[src/rtl/mandelbrot_iter_ctrl.sv]
// Per-pixel Mandelbrot iteration sequencer sharing one external registered
// fixed-point multiplier: z <- z^2 + c from z=0, returns the escape count.
module mandelbrot_iter_ctrl #(
  parameter  int unsigned RW       = 4,
  parameter  int unsigned IW       = 28,
  parameter  int unsigned MAX_ITER = 255,
  localparam int unsigned W        = RW + IW,
  localparam int unsigned ITW      = $clog2(MAX_ITER + 1)
) (
  input  logic                clk,
  input  logic                rst,
  input  logic                in_valid,
  output logic                in_ready,
  input  logic signed [W-1:0] c_re,
  input  logic signed [W-1:0] c_im,
  input  logic                abort,
  output logic [W-1:0]        mult_a,
  output logic [W-1:0]        mult_b,
  input  logic signed [W-1:0] mult_o,
  output logic                res_valid,
  input  logic                res_ready,
  output logic [ITW-1:0]      res_iter,
  output logic                res_escaped,
  output logic                busy
);

  localparam int unsigned SW = W + 1;
  localparam logic signed [W-1:0]  LIM2 = W'(64'd2 << IW);
  localparam logic signed [SW-1:0] LIM4 = SW'(64'd4 << IW);

  typedef enum logic [2:0] {
    S_IDLE,
    S_SQR,
    S_SQI,
    S_CRS,
    S_UPD,
    S_DONE
  } state_t;

  state_t r_state;
  state_t w_state_nxt;

  logic signed [W-1:0] r_cre, r_cim, r_zr, r_zi, r_rr, r_ii;
  logic [ITW-1:0]      r_iter, r_res_iter;
  logic                r_res_valid, r_res_escaped;

  logic                w_accept, w_cap_rr, w_cap_ii, w_upd, w_go_done, w_esc, w_kill;
  logic                w_z_big;
  logic signed [SW-1:0] w_rr_x, w_ii_x, w_s;
  logic signed [W-1:0] w_zr_new, w_zi_new;
  logic [ITW-1:0]      w_iter_inc, w_res_iter_nxt;

  // Iteration arithmetic; the |z|<2 gate in SQR keeps every term in range
  assign w_z_big    = (r_zr >= LIM2) || (r_zr <= -LIM2) ||
                      (r_zi >= LIM2) || (r_zi <= -LIM2);
  assign w_rr_x     = {r_rr[W-1], r_rr};
  assign w_ii_x     = {r_ii[W-1], r_ii};
  assign w_s        = w_rr_x + w_ii_x;
  assign w_zr_new   = r_rr - r_ii + r_cre;
  assign w_zi_new   = (mult_o <<< 1) + r_cim;
  assign w_iter_inc = r_iter + ITW'(1);
  assign w_kill     = abort && (r_state != S_IDLE);

  assign in_ready    = (r_state == S_IDLE);
  assign busy        = (r_state != S_IDLE);
  assign res_valid   = r_res_valid;
  assign res_iter    = r_res_iter;
  assign res_escaped = r_res_escaped;

  // State register
  always_ff @(posedge clk) begin
    if (rst) r_state <= S_IDLE;
    else     r_state <= w_state_nxt;
  end

  // Next-state, multiplier operand selection and datapath strobes
  always_comb begin
    w_state_nxt    = r_state;
    mult_a         = '0;
    mult_b         = '0;
    w_accept       = 1'b0;
    w_cap_rr       = 1'b0;
    w_cap_ii       = 1'b0;
    w_upd          = 1'b0;
    w_go_done      = 1'b0;
    w_esc          = 1'b0;
    w_res_iter_nxt = r_iter;
    case (r_state)
      S_IDLE: begin
        if (in_valid && !abort) begin
          w_accept    = 1'b1;
          w_state_nxt = S_SQR;
        end
      end
      S_SQR: begin
        if (w_z_big) begin
          w_go_done   = 1'b1;
          w_esc       = 1'b1;
          w_state_nxt = S_DONE;
        end else begin
          mult_a      = r_zr;
          mult_b      = r_zr;
          w_state_nxt = S_SQI;
        end
      end
      S_SQI: begin
        mult_a      = r_zi;
        mult_b      = r_zi;
        w_cap_rr    = 1'b1;
        w_state_nxt = S_CRS;
      end
      S_CRS: begin
        mult_a      = r_zr;
        mult_b      = r_zi;
        w_cap_ii    = 1'b1;
        w_state_nxt = S_UPD;
      end
      S_UPD: begin
        if (w_s > LIM4) begin
          w_go_done   = 1'b1;
          w_esc       = 1'b1;
          w_state_nxt = S_DONE;
        end else begin
          w_upd = 1'b1;
          if (w_iter_inc == ITW'(MAX_ITER)) begin
            w_go_done      = 1'b1;
            w_res_iter_nxt = w_iter_inc;
            w_state_nxt    = S_DONE;
          end else begin
            w_state_nxt = S_SQR;
          end
        end
      end
      S_DONE: begin
        if (res_ready) w_state_nxt = S_IDLE;
      end
      default: w_state_nxt = S_IDLE;
    endcase
    if (w_kill) begin
      w_state_nxt = S_IDLE;
      w_go_done   = 1'b0;
    end
  end

  // Point, z and partial-product registers
  always_ff @(posedge clk) begin
    if (rst) begin
      r_cre  <= '0;
      r_cim  <= '0;
      r_zr   <= '0;
      r_zi   <= '0;
      r_rr   <= '0;
      r_ii   <= '0;
      r_iter <= '0;
    end else begin
      if (w_accept) begin
        r_cre  <= c_re;
        r_cim  <= c_im;
        r_zr   <= '0;
        r_zi   <= '0;
        r_iter <= '0;
      end
      if (w_cap_rr) r_rr <= mult_o;
      if (w_cap_ii) r_ii <= mult_o;
      if (w_upd) begin
        r_zr   <= w_zr_new;
        r_zi   <= w_zi_new;
        r_iter <= w_iter_inc;
      end
    end
  end

  // Result holding registers; abort drops the pixel without a result
  always_ff @(posedge clk) begin
    if (rst) begin
      r_res_valid   <= 1'b0;
      r_res_iter    <= '0;
      r_res_escaped <= 1'b0;
    end else if (w_kill) begin
      r_res_valid <= 1'b0;
    end else if (w_go_done) begin
      r_res_valid   <= 1'b1;
      r_res_iter    <= w_res_iter_nxt;
      r_res_escaped <= w_esc;
    end else if ((r_state == S_DONE) && res_ready) begin
      r_res_valid <= 1'b0;
    end
  end

endmodule
[config.mk]
export PLATFORM = asap7
export DESIGN_NAME = mandelbrot_iter_ctrl
export DESIGN_NICKNAME = d
export VERILOG_FILES = /design/src/rtl/mandelbrot_iter_ctrl.sv
export SDC_FILE = /design/constraint.sdc
export NUM_CORES = 1
export LEC_CHECK = 0
export BUFFER_PORTS_ARGS = -buffer_cell BUFx2_ASAP7_75t_R
export CAP_MARGIN = 40
export CORE_MARGIN = 1
export CORE_UTILIZATION = 37
export CORNER = WC
export CTS_BUF_LIST = BUFx8_ASAP7_75t_R BUFx16f_ASAP7_75t_R
export CTS_CLUSTER_SIZE = 24
export DETAILED_ROUTE_END_ITERATION = 8
export GPL_TIMING_DRIVEN = 0
export PLACE_DENSITY_LB_ADDON = 0.1
export SLEW_MARGIN = 20
export SYNTH_ARGS = -nofsm -noshare
export SYNTH_HDL_FRONTEND = slang
export SYNTH_SLANG_ARGS = --single-unit
[constraint.sdc]
# times in ps, capacitances in fF
create_clock -name clk -period 2350 [get_ports clk]
set_input_delay 235 -clock clk [delete_from_list [all_inputs] [get_ports clk]]
set_output_delay 235 -clock clk [all_outputs]
set_load 2 [all_outputs]
==> flow_summary_export.csv, run 1 <==
group,metric,value,unit
yosys,synth_area_leaders,"DFFHQNx1 (25%), NAND2x1 (7.8%), OA211x2 (7.8%)",
power_and_ir_drop,pwr_density_cell,965,nW/µm²
critical_path,cp.arrival,1470,ps
global_route,grt_pass1_vias,16500,
yosys,synth.net_count,2116,
layout,final_common_cell,"BUFx2",
layout,final_cell_mix,"BUFx2 (412), NAND2x1 (221), DFFHQNx1 (213)",
die,die_area,773,µm²
clocking,cts_tree,"built",
yosys,synth_ff_type,"DFFHQNx1",
timing,finClkSkew,10.7,ps
timing,tightest_slew,226,ps
clocking,cts_made_buffers,15,
route,m3WireLength,3330,µm
layout,syn_to_final_growth,10.3,%
clocking,cts_hold_repair.buffers,0,
global_route,grt_first_pass_wirelength,9820,µm
worst_hold_path,hp-class,"reg2reg",
placed_design,hpwl,5620,µm
timing,setup_viol,0,
run,maxCapViolations,0,
critical_path,crit_path_cell_trace,"OA211x2 > OR5x2 > AO211x2 > AO21x2 > AO21x1 > AND3x1 > MAJx2 > MAJx2 > INVx1 > FAx1 > AND4x1 > AND5x1 > AND5x1 > AND5x1 > AND4x2 > OA21x2 > BUFx2 > BUFx3 > NAND2x1 > AOI21x1",
timing,clock.fmax,725,MHz
placed_design,gp_congestion,0.582,
layout,diodes,0,
critical_path,crit_start,"r_rr[1]$_SDFFE_PP0P_",
timing,slew_violations,0,
die,fp.dieW,27.8,µm
power_and_ir_drop,p_leak,3780,nW
layout,nNetsFinal,2308,
clocking,cts-root-buf,"BUFx8",
outcome,status,"completed",
timing,fin_crit,1379,ps
clocking,clk_latency,120,ps
critical_path,crit_buf_inv,3,
route,ant_nets,0,
power_and_ir_drop,power,0.000262,W
placed_design,numPortBuffers,175,
route,drc_errors,0,
global_route,grt_max_degree,22,
worst_hold_path,hold_start,"r_cim[0]$_SDFFE_PP0P_",
route,vias_per_cell,7.69,
timing,hold_viol_final,0,
yosys,ys_seq_area_frac,0.252,
timing,rsz0062_at_grt,"no",
route,m4_length,453,µm
die,die_h,27.8,µm
layout,drive_above_1_share,0.498,
route,drt-total-wl,6830,µm
yosys,syn_area_per_cell,0.124,µm²
clocking,cts_buffer_depth,3,
critical_path,cp-start-kind,"register",
route,avgRoutedWirePerCell,2.83,µm
route,num_vias,18600,
critical_path,crit_family,"simple AND/OR/NAND/NOR gates",
die,coreArea,661,µm²
die,pin_count,177,
clocking,path_clk_slew,23,ps
clocking,htreeDepth,1,
timing,fin_setup_tns,0,ps
placed_design,placedInstanceArea,266,µm²
route,firstDrtPassIters,4,
clocking,cts_resized,0,
timing,fin_crit_sh,0.587,
yosys,yosysWarnings,1,
timing,slew_headroom,0.295,
yosys,yosys.area.top_type,"DFFHQNx1",
route,wl_m2,2870,µm
clocking,cts_post_setup_buffers_inserted,0,
yosys,netlist.area_leader.share,0.252,
power_and_ir_drop,ir_worst_vdd,406,µV
layout,finalInstanceArea,272,µm²
yosys,syn_area,246,µm²
critical_path,rr_startpoint,"r_rr[1]$_SDFFE_PP0P_",
global_route,grt_overflow_total,0,
critical_path,path_max_fanout,10,
route,initialDrtViolationCount,383,
global_route,track_usage,0.103,
yosys,synth_seq_cells,213,
die,start_util,0.373,
critical_path,cp_common_cell,"AND5x1",
critical_path,path_class,"reg2reg",
die,rows,95,
yosys,netlist_instances,1981,
critical_path,end_kind,"register",
critical_path,cp_slowest_cell,"FAx1",
layout,fillers,3503,
critical_path,cp.required,2441,ps
yosys,async_flop_share,0,
clocking,cts_num_sinks,213,
critical_path,cpPeakStageDelay,164,ps
yosys,synthDistinctLibCells,44,
[where the power goes]
group,internal [W],switching [W],total [W],leakage (nW)
logic,0.0000510,0.0000428,0.0000969,3120
clock network,0.0000351,0.0000325,0.0000677,113
registers,0.0000914,0.00000540,0.0000974,552
total,0.000178,0.0000807,0.000262,3780
[cells in the mapped netlist, types with 71 or more instances]
| library cell | count |
|---|---|
| XNOR2x2 | 88 |
| INVx1 | 134 |
| AND2x2 | 77 |
| BUFx2 | 237 |
| AOI21x1 | 76 |
| NAND2x1 | 221 |
| OAI22x1 | 71 |
| DFFHQNx1 | 213 |
| MAJx2 | 80 |
| OR3x1 | 84 |
| OA211x2 | 165 |
| XOR2x2 | 82 |
[registers in the layout, summed over array words and instances, names as in the netlist]
signal / cells
r_rr: 32
r_ii: 32
r_state: 3
r_zr: 32
r_zi: 32
res_valid: 1
r_cre: 32
res_iter: 8
r_iter: 8
r_cim: 32
res_escaped: 1
[final timing paths]
check / end / slack, ps / cells past startpoint
max: r_zr[12]$_SDFFE_PP0P_ / 971 / 20
min: r_zi[0]$_SDFFE_PP0P_ / 107 / 3
min reg2reg: r_zi[0]$_SDFFE_PP0P_ / 107 / 3
max reg2reg: r_zr[12]$_SDFFE_PP0P_ / 971 / 20
[layout make-up]
cell class,instances,area (µm²),share of cell area
Buffer,259,19.8,0.0731
Sequential cell,213,62.1,0.229
Multi-Input combinational cell,1375,159,0.584
Clock buffer,17,4.87,0.0179
Inverter,134,5.86,0.0216
Clock inverter,7,0.685,0.00252
Tap cell,238,6.94,0.0256
Timing Repair Buffer,175,12.8,0.0470
[worst register-to-register path: cells and delay by family (launching register included)]
family	cells	stage delay (ps)
simple gates	8	537
compound gates	6	307
fa+ha+maj	3	256
buf+inv	3	136
flops	1	116
[routing by layer]
| metal | vias to the layer above | global-route usage | part of all wire |
|---|---|---|---|
| M7 | - | 0 | 0 |
| M6 | 0 | 0 | 0 |
| M5 | 0 | 0.0167 | 0.025 |
| M4 | 148 | 0.0212 | 0.066 |
| M3 | 852 | 0.214 | 0.49 |
| M2 | 10600 | 0.249 | 0.42 |
| M1 | 7037 | - | - |
[logic make-up after synthesis]
family | count (synthesis) | synth area share
AO/OA/AOI/OAI | 502 | 0.246
XOR/XNOR | 170 | 0.111
adder cells (fa/ha/maj) | 114 | 0.0708
buffers and inverters | 393 | 0.104
flip-flops | 213 | 0.252
AND/OR/NAND/NOR | 589 | 0.216
[stage by stage]
stage / instances / setup slack (ps) / hold slack (ps) / utilization
after CTS: 2418 / 969 / 108 / 0.411
after global routing: 2418 / 936 / 111 / 0.411
final: 2418 / 971 / 107 / 0.411
after global placement: 2394 / 975 / 105 / 0.403
after floorplan: 1981 / 1204 / 99.7 / -
after detailed placement: 2394 / 978 / 104 / 0.403
Power figures use the tool's default switching activity.
==> inputs of run 2 (changes only) <==
- clock period: 2350 -> 1380 ps (I/O delays scaled with it)
==> flow_summary_export.csv, run 2 (synthesized netlist as in run 1, its figures left out) <==
group,metric,value,unit
die,die_h,27.8,µm
critical_path,reg2reg_depth,21,
critical_path,path_max_fanout,10,
placed_design,gp_congestion,0.582,
route,drc_errors,0,
timing,setup_viol,0,
die,pin_count,177,
clocking,cts_num_sinks,213,
global_route,grt_first_pass_wirelength,9830,µm
critical_path,crit_start,"r_rr[1]$_SDFFE_PP0P_",
placed_design,numPortBuffers,175,
timing,fin_setup_tns,0,ps
die,rows,95,
critical_path,endpoint,"r_zr[9]$_SDFFE_PP0P_",
layout,nNetsFinal,2310,
route,drt-total-wl,6830,µm
die,die_area,773,µm²
clocking,cts_resized,0,
placed_design,dp.cells,2394,
power_and_ir_drop,p_switching,0.000137,W
clocking,cts_tree,"built",
timing,clock.fmax,760,MHz
die,coreArea,661,µm²
critical_path,rr_startpoint,"r_rr[1]$_SDFFE_PP0P_",
global_route,grt_overflow_total,0,
timing,slew_violations,0,
run,maxCapViolations,0,
clocking,cts_made_buffers,15,
global_route,grt_max_degree,22,
power_and_ir_drop,p_leak,3790,nW
timing,hold_viol_final,0,
timing,setup_ws,64.3,ps
route,ant_nets,0,
worst_hold_path,hp-class,"in2reg",
layout,syn_to_final_growth,10.3,%
route,avgRoutedWirePerCell,2.82,µm
timing,tightest_slew,199,ps
clocking,path_clk_slew,23,ps
global_route,grt_pass1_vias,16600,
layout,drive_above_1_share,0.499,
power_and_ir_drop,ir_worst_vdd,685,µV
power_and_ir_drop,sw_frac_of_total,0.309,
clocking,cts-root-buf,"BUFx8",
layout,diodes,0,
timing,fin_crit,1316,ps
route,vias_per_cell,7.64,
timing,slew_headroom,0.377,
global_route,track_usage,0.104,
power_and_ir_drop,pwr_density_cell,1630,nW/µm²
outcome,status,"completed",
critical_path,end_kind,"register",
power_and_ir_drop,power_frac_comb,0.367,
route,num_vias,18500,
layout,final_cells,2420,
power_and_ir_drop,clkPwrFrac,0.260,
route,initialDrtViolationCount,406,
critical_path,path_class,"reg2reg",
die,fp.dieW,27.8,µm
route,firstDrtPassIters,4,
timing,rsz0062_at_grt,"no",
timing,fin_crit_sh,0.953,
clocking,htreeDepth,1,
critical_path,reg2reg_to,"r_zr[9]$_SDFFE_PP0P_",
critical_path,cp.arrival,1407,ps
layout,final_cell_mix,"BUFx2 (413), NAND2x1 (221), DFFHQNx1 (213)",
die,start_util,0.373,
critical_path,cp.required,1472,ps
critical_path,cp-start-kind,"register",
power_and_ir_drop,seqPwrFrac,0.373,
clocking,cts_buffer_depth,3,
clocking,cts_post_setup_buffers_inserted,2,
timing,finClkSkew,10.6,ps
placed_design,pre_cts_ws,8.01,ps
critical_path,r2r_slack,64,ps
clocking,cts_hold_repair.buffers,0,
placed_design,hpwl,5620,µm
power_and_ir_drop,p_int,0.000302,W
layout,final_common_cell,"BUFx2",
clocking,clk_latency,120,ps
## run 2: changes by cell type in the layout (fill, tap and decap cells not counted), sizes merged
cell | previous run | this run
BUF | 451 | 453
## run 2: layout make-up
| class | count | area, µm² |
|---|---|---|
| Sequential cell | 213 | 62.1 |
| Multi-Input combinational cell | 1375 | 159 |
| Tap cell | 238 | 6.94 |
| Inverter | 134 | 5.86 |
| Clock inverter | 7 | 0.685 |
| Fill cell | 3504 | 389 |
| Timing Repair Buffer | 177 | 12.9 |
| Buffer | 259 | 19.8 |
| Clock buffer | 17 | 4.87 |
## run 2: metrics by stage
stage / util / instance area [µm²] / power (W) / hold WS (ps)
final: 0.411 / 272 / 0.000443 / 67.2
after detailed placement: 0.403 / 266 / 0.000334 / 104
after floorplan: - / 246 / 0.000306 / 99.7
after CTS: 0.411 / 272 / 0.000446 / 64.9
after global routing: 0.411 / 272 / 0.000457 / 63.5
after global placement: 0.403 / 266 / 0.000333 / 105
## run 2: how the worst min path moves through the flow
stage / cells past startpoint / startpoint / endpoint / slack, ps
after detailed placement: 3 / r_cim[0]$_SDFFE_PP0P_ / r_zi[0]$_SDFFE_PP0P_ / 104
after CTS: 2 / rst / r_iter[7]$_SDFFE_PP0P_ / 65
after global routing: 2 / rst / r_iter[7]$_SDFFE_PP0P_ / 64
after floorplan: 2 / r_iter[5]$_SDFFE_PP0P_ / r_iter[5]$_SDFFE_PP0P_ / 100
final: 2 / rst / r_iter[7]$_SDFFE_PP0P_ / 67
after global placement: 3 / r_cim[0]$_SDFFE_PP0P_ / r_zi[0]$_SDFFE_PP0P_ / 105
## run 2: worst max-delay path: stages (launching register included)
cell,delay [ps]
DFFHQNx1,116
OA211x2,83
OR5x2,105
AO211x2,52
AO21x2,51
AO21x1,39
AND3x1,35
MAJx2,49
MAJx2,43
INVx1,23
FAx1,79
BUFx3,50
AND4x1,52
AND5x1,66
AND5x1,65
AND5x1,70
AND4x2,75
OA21x2,56
BUFx2,56
BUFx3,60
NAND2x1,29
AOI21x1,20
## run 2: power groups by stage
stage          Sequential [W]  Clock [W]  Combinational, W
2_1_floorplan        0.000168          0          0.000137
3_3_place_gp         0.000170          0          0.000163
3_5_place_dp         0.000170          0          0.000164
4_1_cts              0.000166   0.000116          0.000164
5_1_grt              0.000166   0.000121          0.000170
6_report             0.000165   0.000115          0.000163
## run 2: routing by layer
layer	wire (µm)	up-vias	global-route usage
M1	-	7041	-
M2	2880	10500	0.249
M3	3330	815	0.213
M4	446	140	0.0213
M5	178	0	0.0173
M6	0	0	0
M7	0	-	0
==> inputs of run 3 (changes only) <==
- RECOVER_POWER: not set -> 100
==> flow_summary_export.csv, run 3 (synthesized netlist as in run 1, its figures left out) <==
group,metric,value,unit
critical_path,crit_buf_inv,4,
outcome,status,"completed",
critical_path,cp_slowest_cell,"DFFHQNx1",
power_and_ir_drop,p_leak,3750,nW
worst_hold_path,worstHoldPathCells,2,
global_route,grt_max_degree,22,
die,pin_count,177,
layout,diodes,0,
clocking,path_clk_slew,23,ps
power_and_ir_drop,pwr_density_cell,1630,nW/µm²
clocking,cts_made_buffers,15,
clocking,cts_buffer_depth,3,
critical_path,cp_common_cell,"AND5x1",
die,die_h,27.8,µm
clocking,cts_hold_repair.buffers,0,
route,num_vias,18500,
layout,final_cell_mix,"BUFx2 (423), NAND2x1 (221), DFFHQNx1 (213)",
timing,finClkSkew,10.7,ps
global_route,track_usage,0.104,
route,initialDrtViolationCount,386,
layout,syn_to_final_growth,10.1,%
route,vias_per_cell,7.65,
clocking,htreeDepth,1,
clocking,cts_tree,"built",
clocking,cts-root-buf,"BUFx8",
critical_path,end_kind,"register",
power_and_ir_drop,power,0.000443,W
timing,fin_crit,1328,ps
global_route,grt_pass1_vias,16600,
clocking,clk_latency,119,ps
route,drt-total-wl,6830,µm
critical_path,path_class,"reg2reg",
die,fp.dieW,27.8,µm
die,coreArea,661,µm²
placed_design,placedInstanceArea,266,µm²
critical_path,cp.required,1471,ps
placed_design,hpwl,5620,µm
critical_path,cp.arrival,1419,ps
timing,tightest_slew,199,ps
critical_path,crit_path_cell_trace,"OA211x2 > OR5x2 > AO211x2 > AO21x1 > AO21x1 > AND3x1 > MAJx2 > MAJx2 > INVx1 > FAx1 > BUFx2 > AND4x1 > AND5x1 > AND5x1 > AND5x1 > AND4x2 > OA21x2 > BUFx2 > BUFx3 > NAND2x1 > AOI21x1",
route,ant_nets,0,
die,rows,95,
layout,final_common_cell,"BUFx2",
timing,setup_viol,0,
die,start_util,0.373,
route,avgRoutedWirePerCell,2.82,µm
placed_design,gp_congestion,0.582,
timing,fin_setup_tns,0,ps
power_and_ir_drop,ir_worst_vdd,685,µV
critical_path,reg2reg_depth,21,
global_route,grt_first_pass_wirelength,9830,µm
timing,slew_violations,0,
critical_path,crit_family,"simple AND/OR/NAND/NOR gates",
clocking,cts_resized,0,
timing,clock.fmax,753,MHz
critical_path,path_max_fanout,10,
critical_path,cp-start-kind,"register",
worst_hold_path,hp-class,"in2reg",
timing,hold_viol_final,0,
run,maxCapViolations,0,
critical_path,crit_cells,21,
route,drc_errors,0,
critical_path,cpPeakStageDelay,116,ps
route,firstDrtPassIters,4,
timing,rsz0062_at_grt,"no",
timing,slew_headroom,0.377,
layout,nNetsFinal,2310,
global_route,grt_overflow_total,0,
layout,drive_above_1_share,0.498,
placed_design,numPortBuffers,175,
clocking,cts_post_setup_buffers_inserted,2,
clocking,cts_num_sinks,213,
timing,fin_crit_sh,0.962,
die,die_area,773,µm²
layout,finalInstanceArea,271,µm²
==> run 3: path summary, 6_finish.rpt <==
check                        start                     end  slack (ps)
max           r_rr[1]$_SDFFE_PP0P_   r_zr[12]$_SDFFE_PP0P_          52
min                            rst  r_iter[7]$_SDFFE_PP0P_          67
max reg2reg   r_rr[1]$_SDFFE_PP0P_   r_zr[12]$_SDFFE_PP0P_          52
min reg2reg  r_cim[0]$_SDFFE_PP0P_    r_zi[0]$_SDFFE_PP0P_         107
==> run 3: final cells by class <==
type / count / area, µm²
inverters: 134 / 5.86
plain buffers: 259 / 19.2
multi-input cells: 1375 / 158
clock inverters: 7 / 0.685
repair buffers: 177 / 12.9
fillers: 3512 / 390
clock buffers: 17 / 4.87
well taps: 238 / 6.94
flip-flops and latches: 213 / 62.1
==> run 3: routing by layer <==
metal / up-vias / global-route usage / wire length [µm]
M1: 7041 / - / -
M2: 10500 / 0.249 / 2880
M3: 817 / 0.213 / 3330
M4: 140 / 0.0213 / 445
M5: 0 / 0.0173 / 178
M6: 0 / 0 / 0
M7: - / 0 / 0
==> run 3: report_power, final <==
| part | leakage [nW] | internal, W | switching, W |
|---|---|---|---|
| Clock | 113 | 0.0000597 | 0.0000554 |
| Combinational | 3090 | 0.0000865 | 0.0000725 |
| Sequential | 552 | 0.000156 | 0.00000918 |
| Total | 3750 | 0.000302 | 0.000137 |
==> run 3: per-stage QoR <==
stage | hold slack (ps) | cells | utilization | worst slack, ps
floorplan | 99.7 | 1981 | - | 234
global placement | 105 | 2394 | 0.403 | 5.22
detailed placement | 104 | 2394 | 0.403 | 8.01
CTS | 64.9 | 2420 | 0.411 | 67.2
global route | 63.5 | 2420 | 0.410 | 14.0
finish | 67.0 | 2420 | 0.410 | 52.4
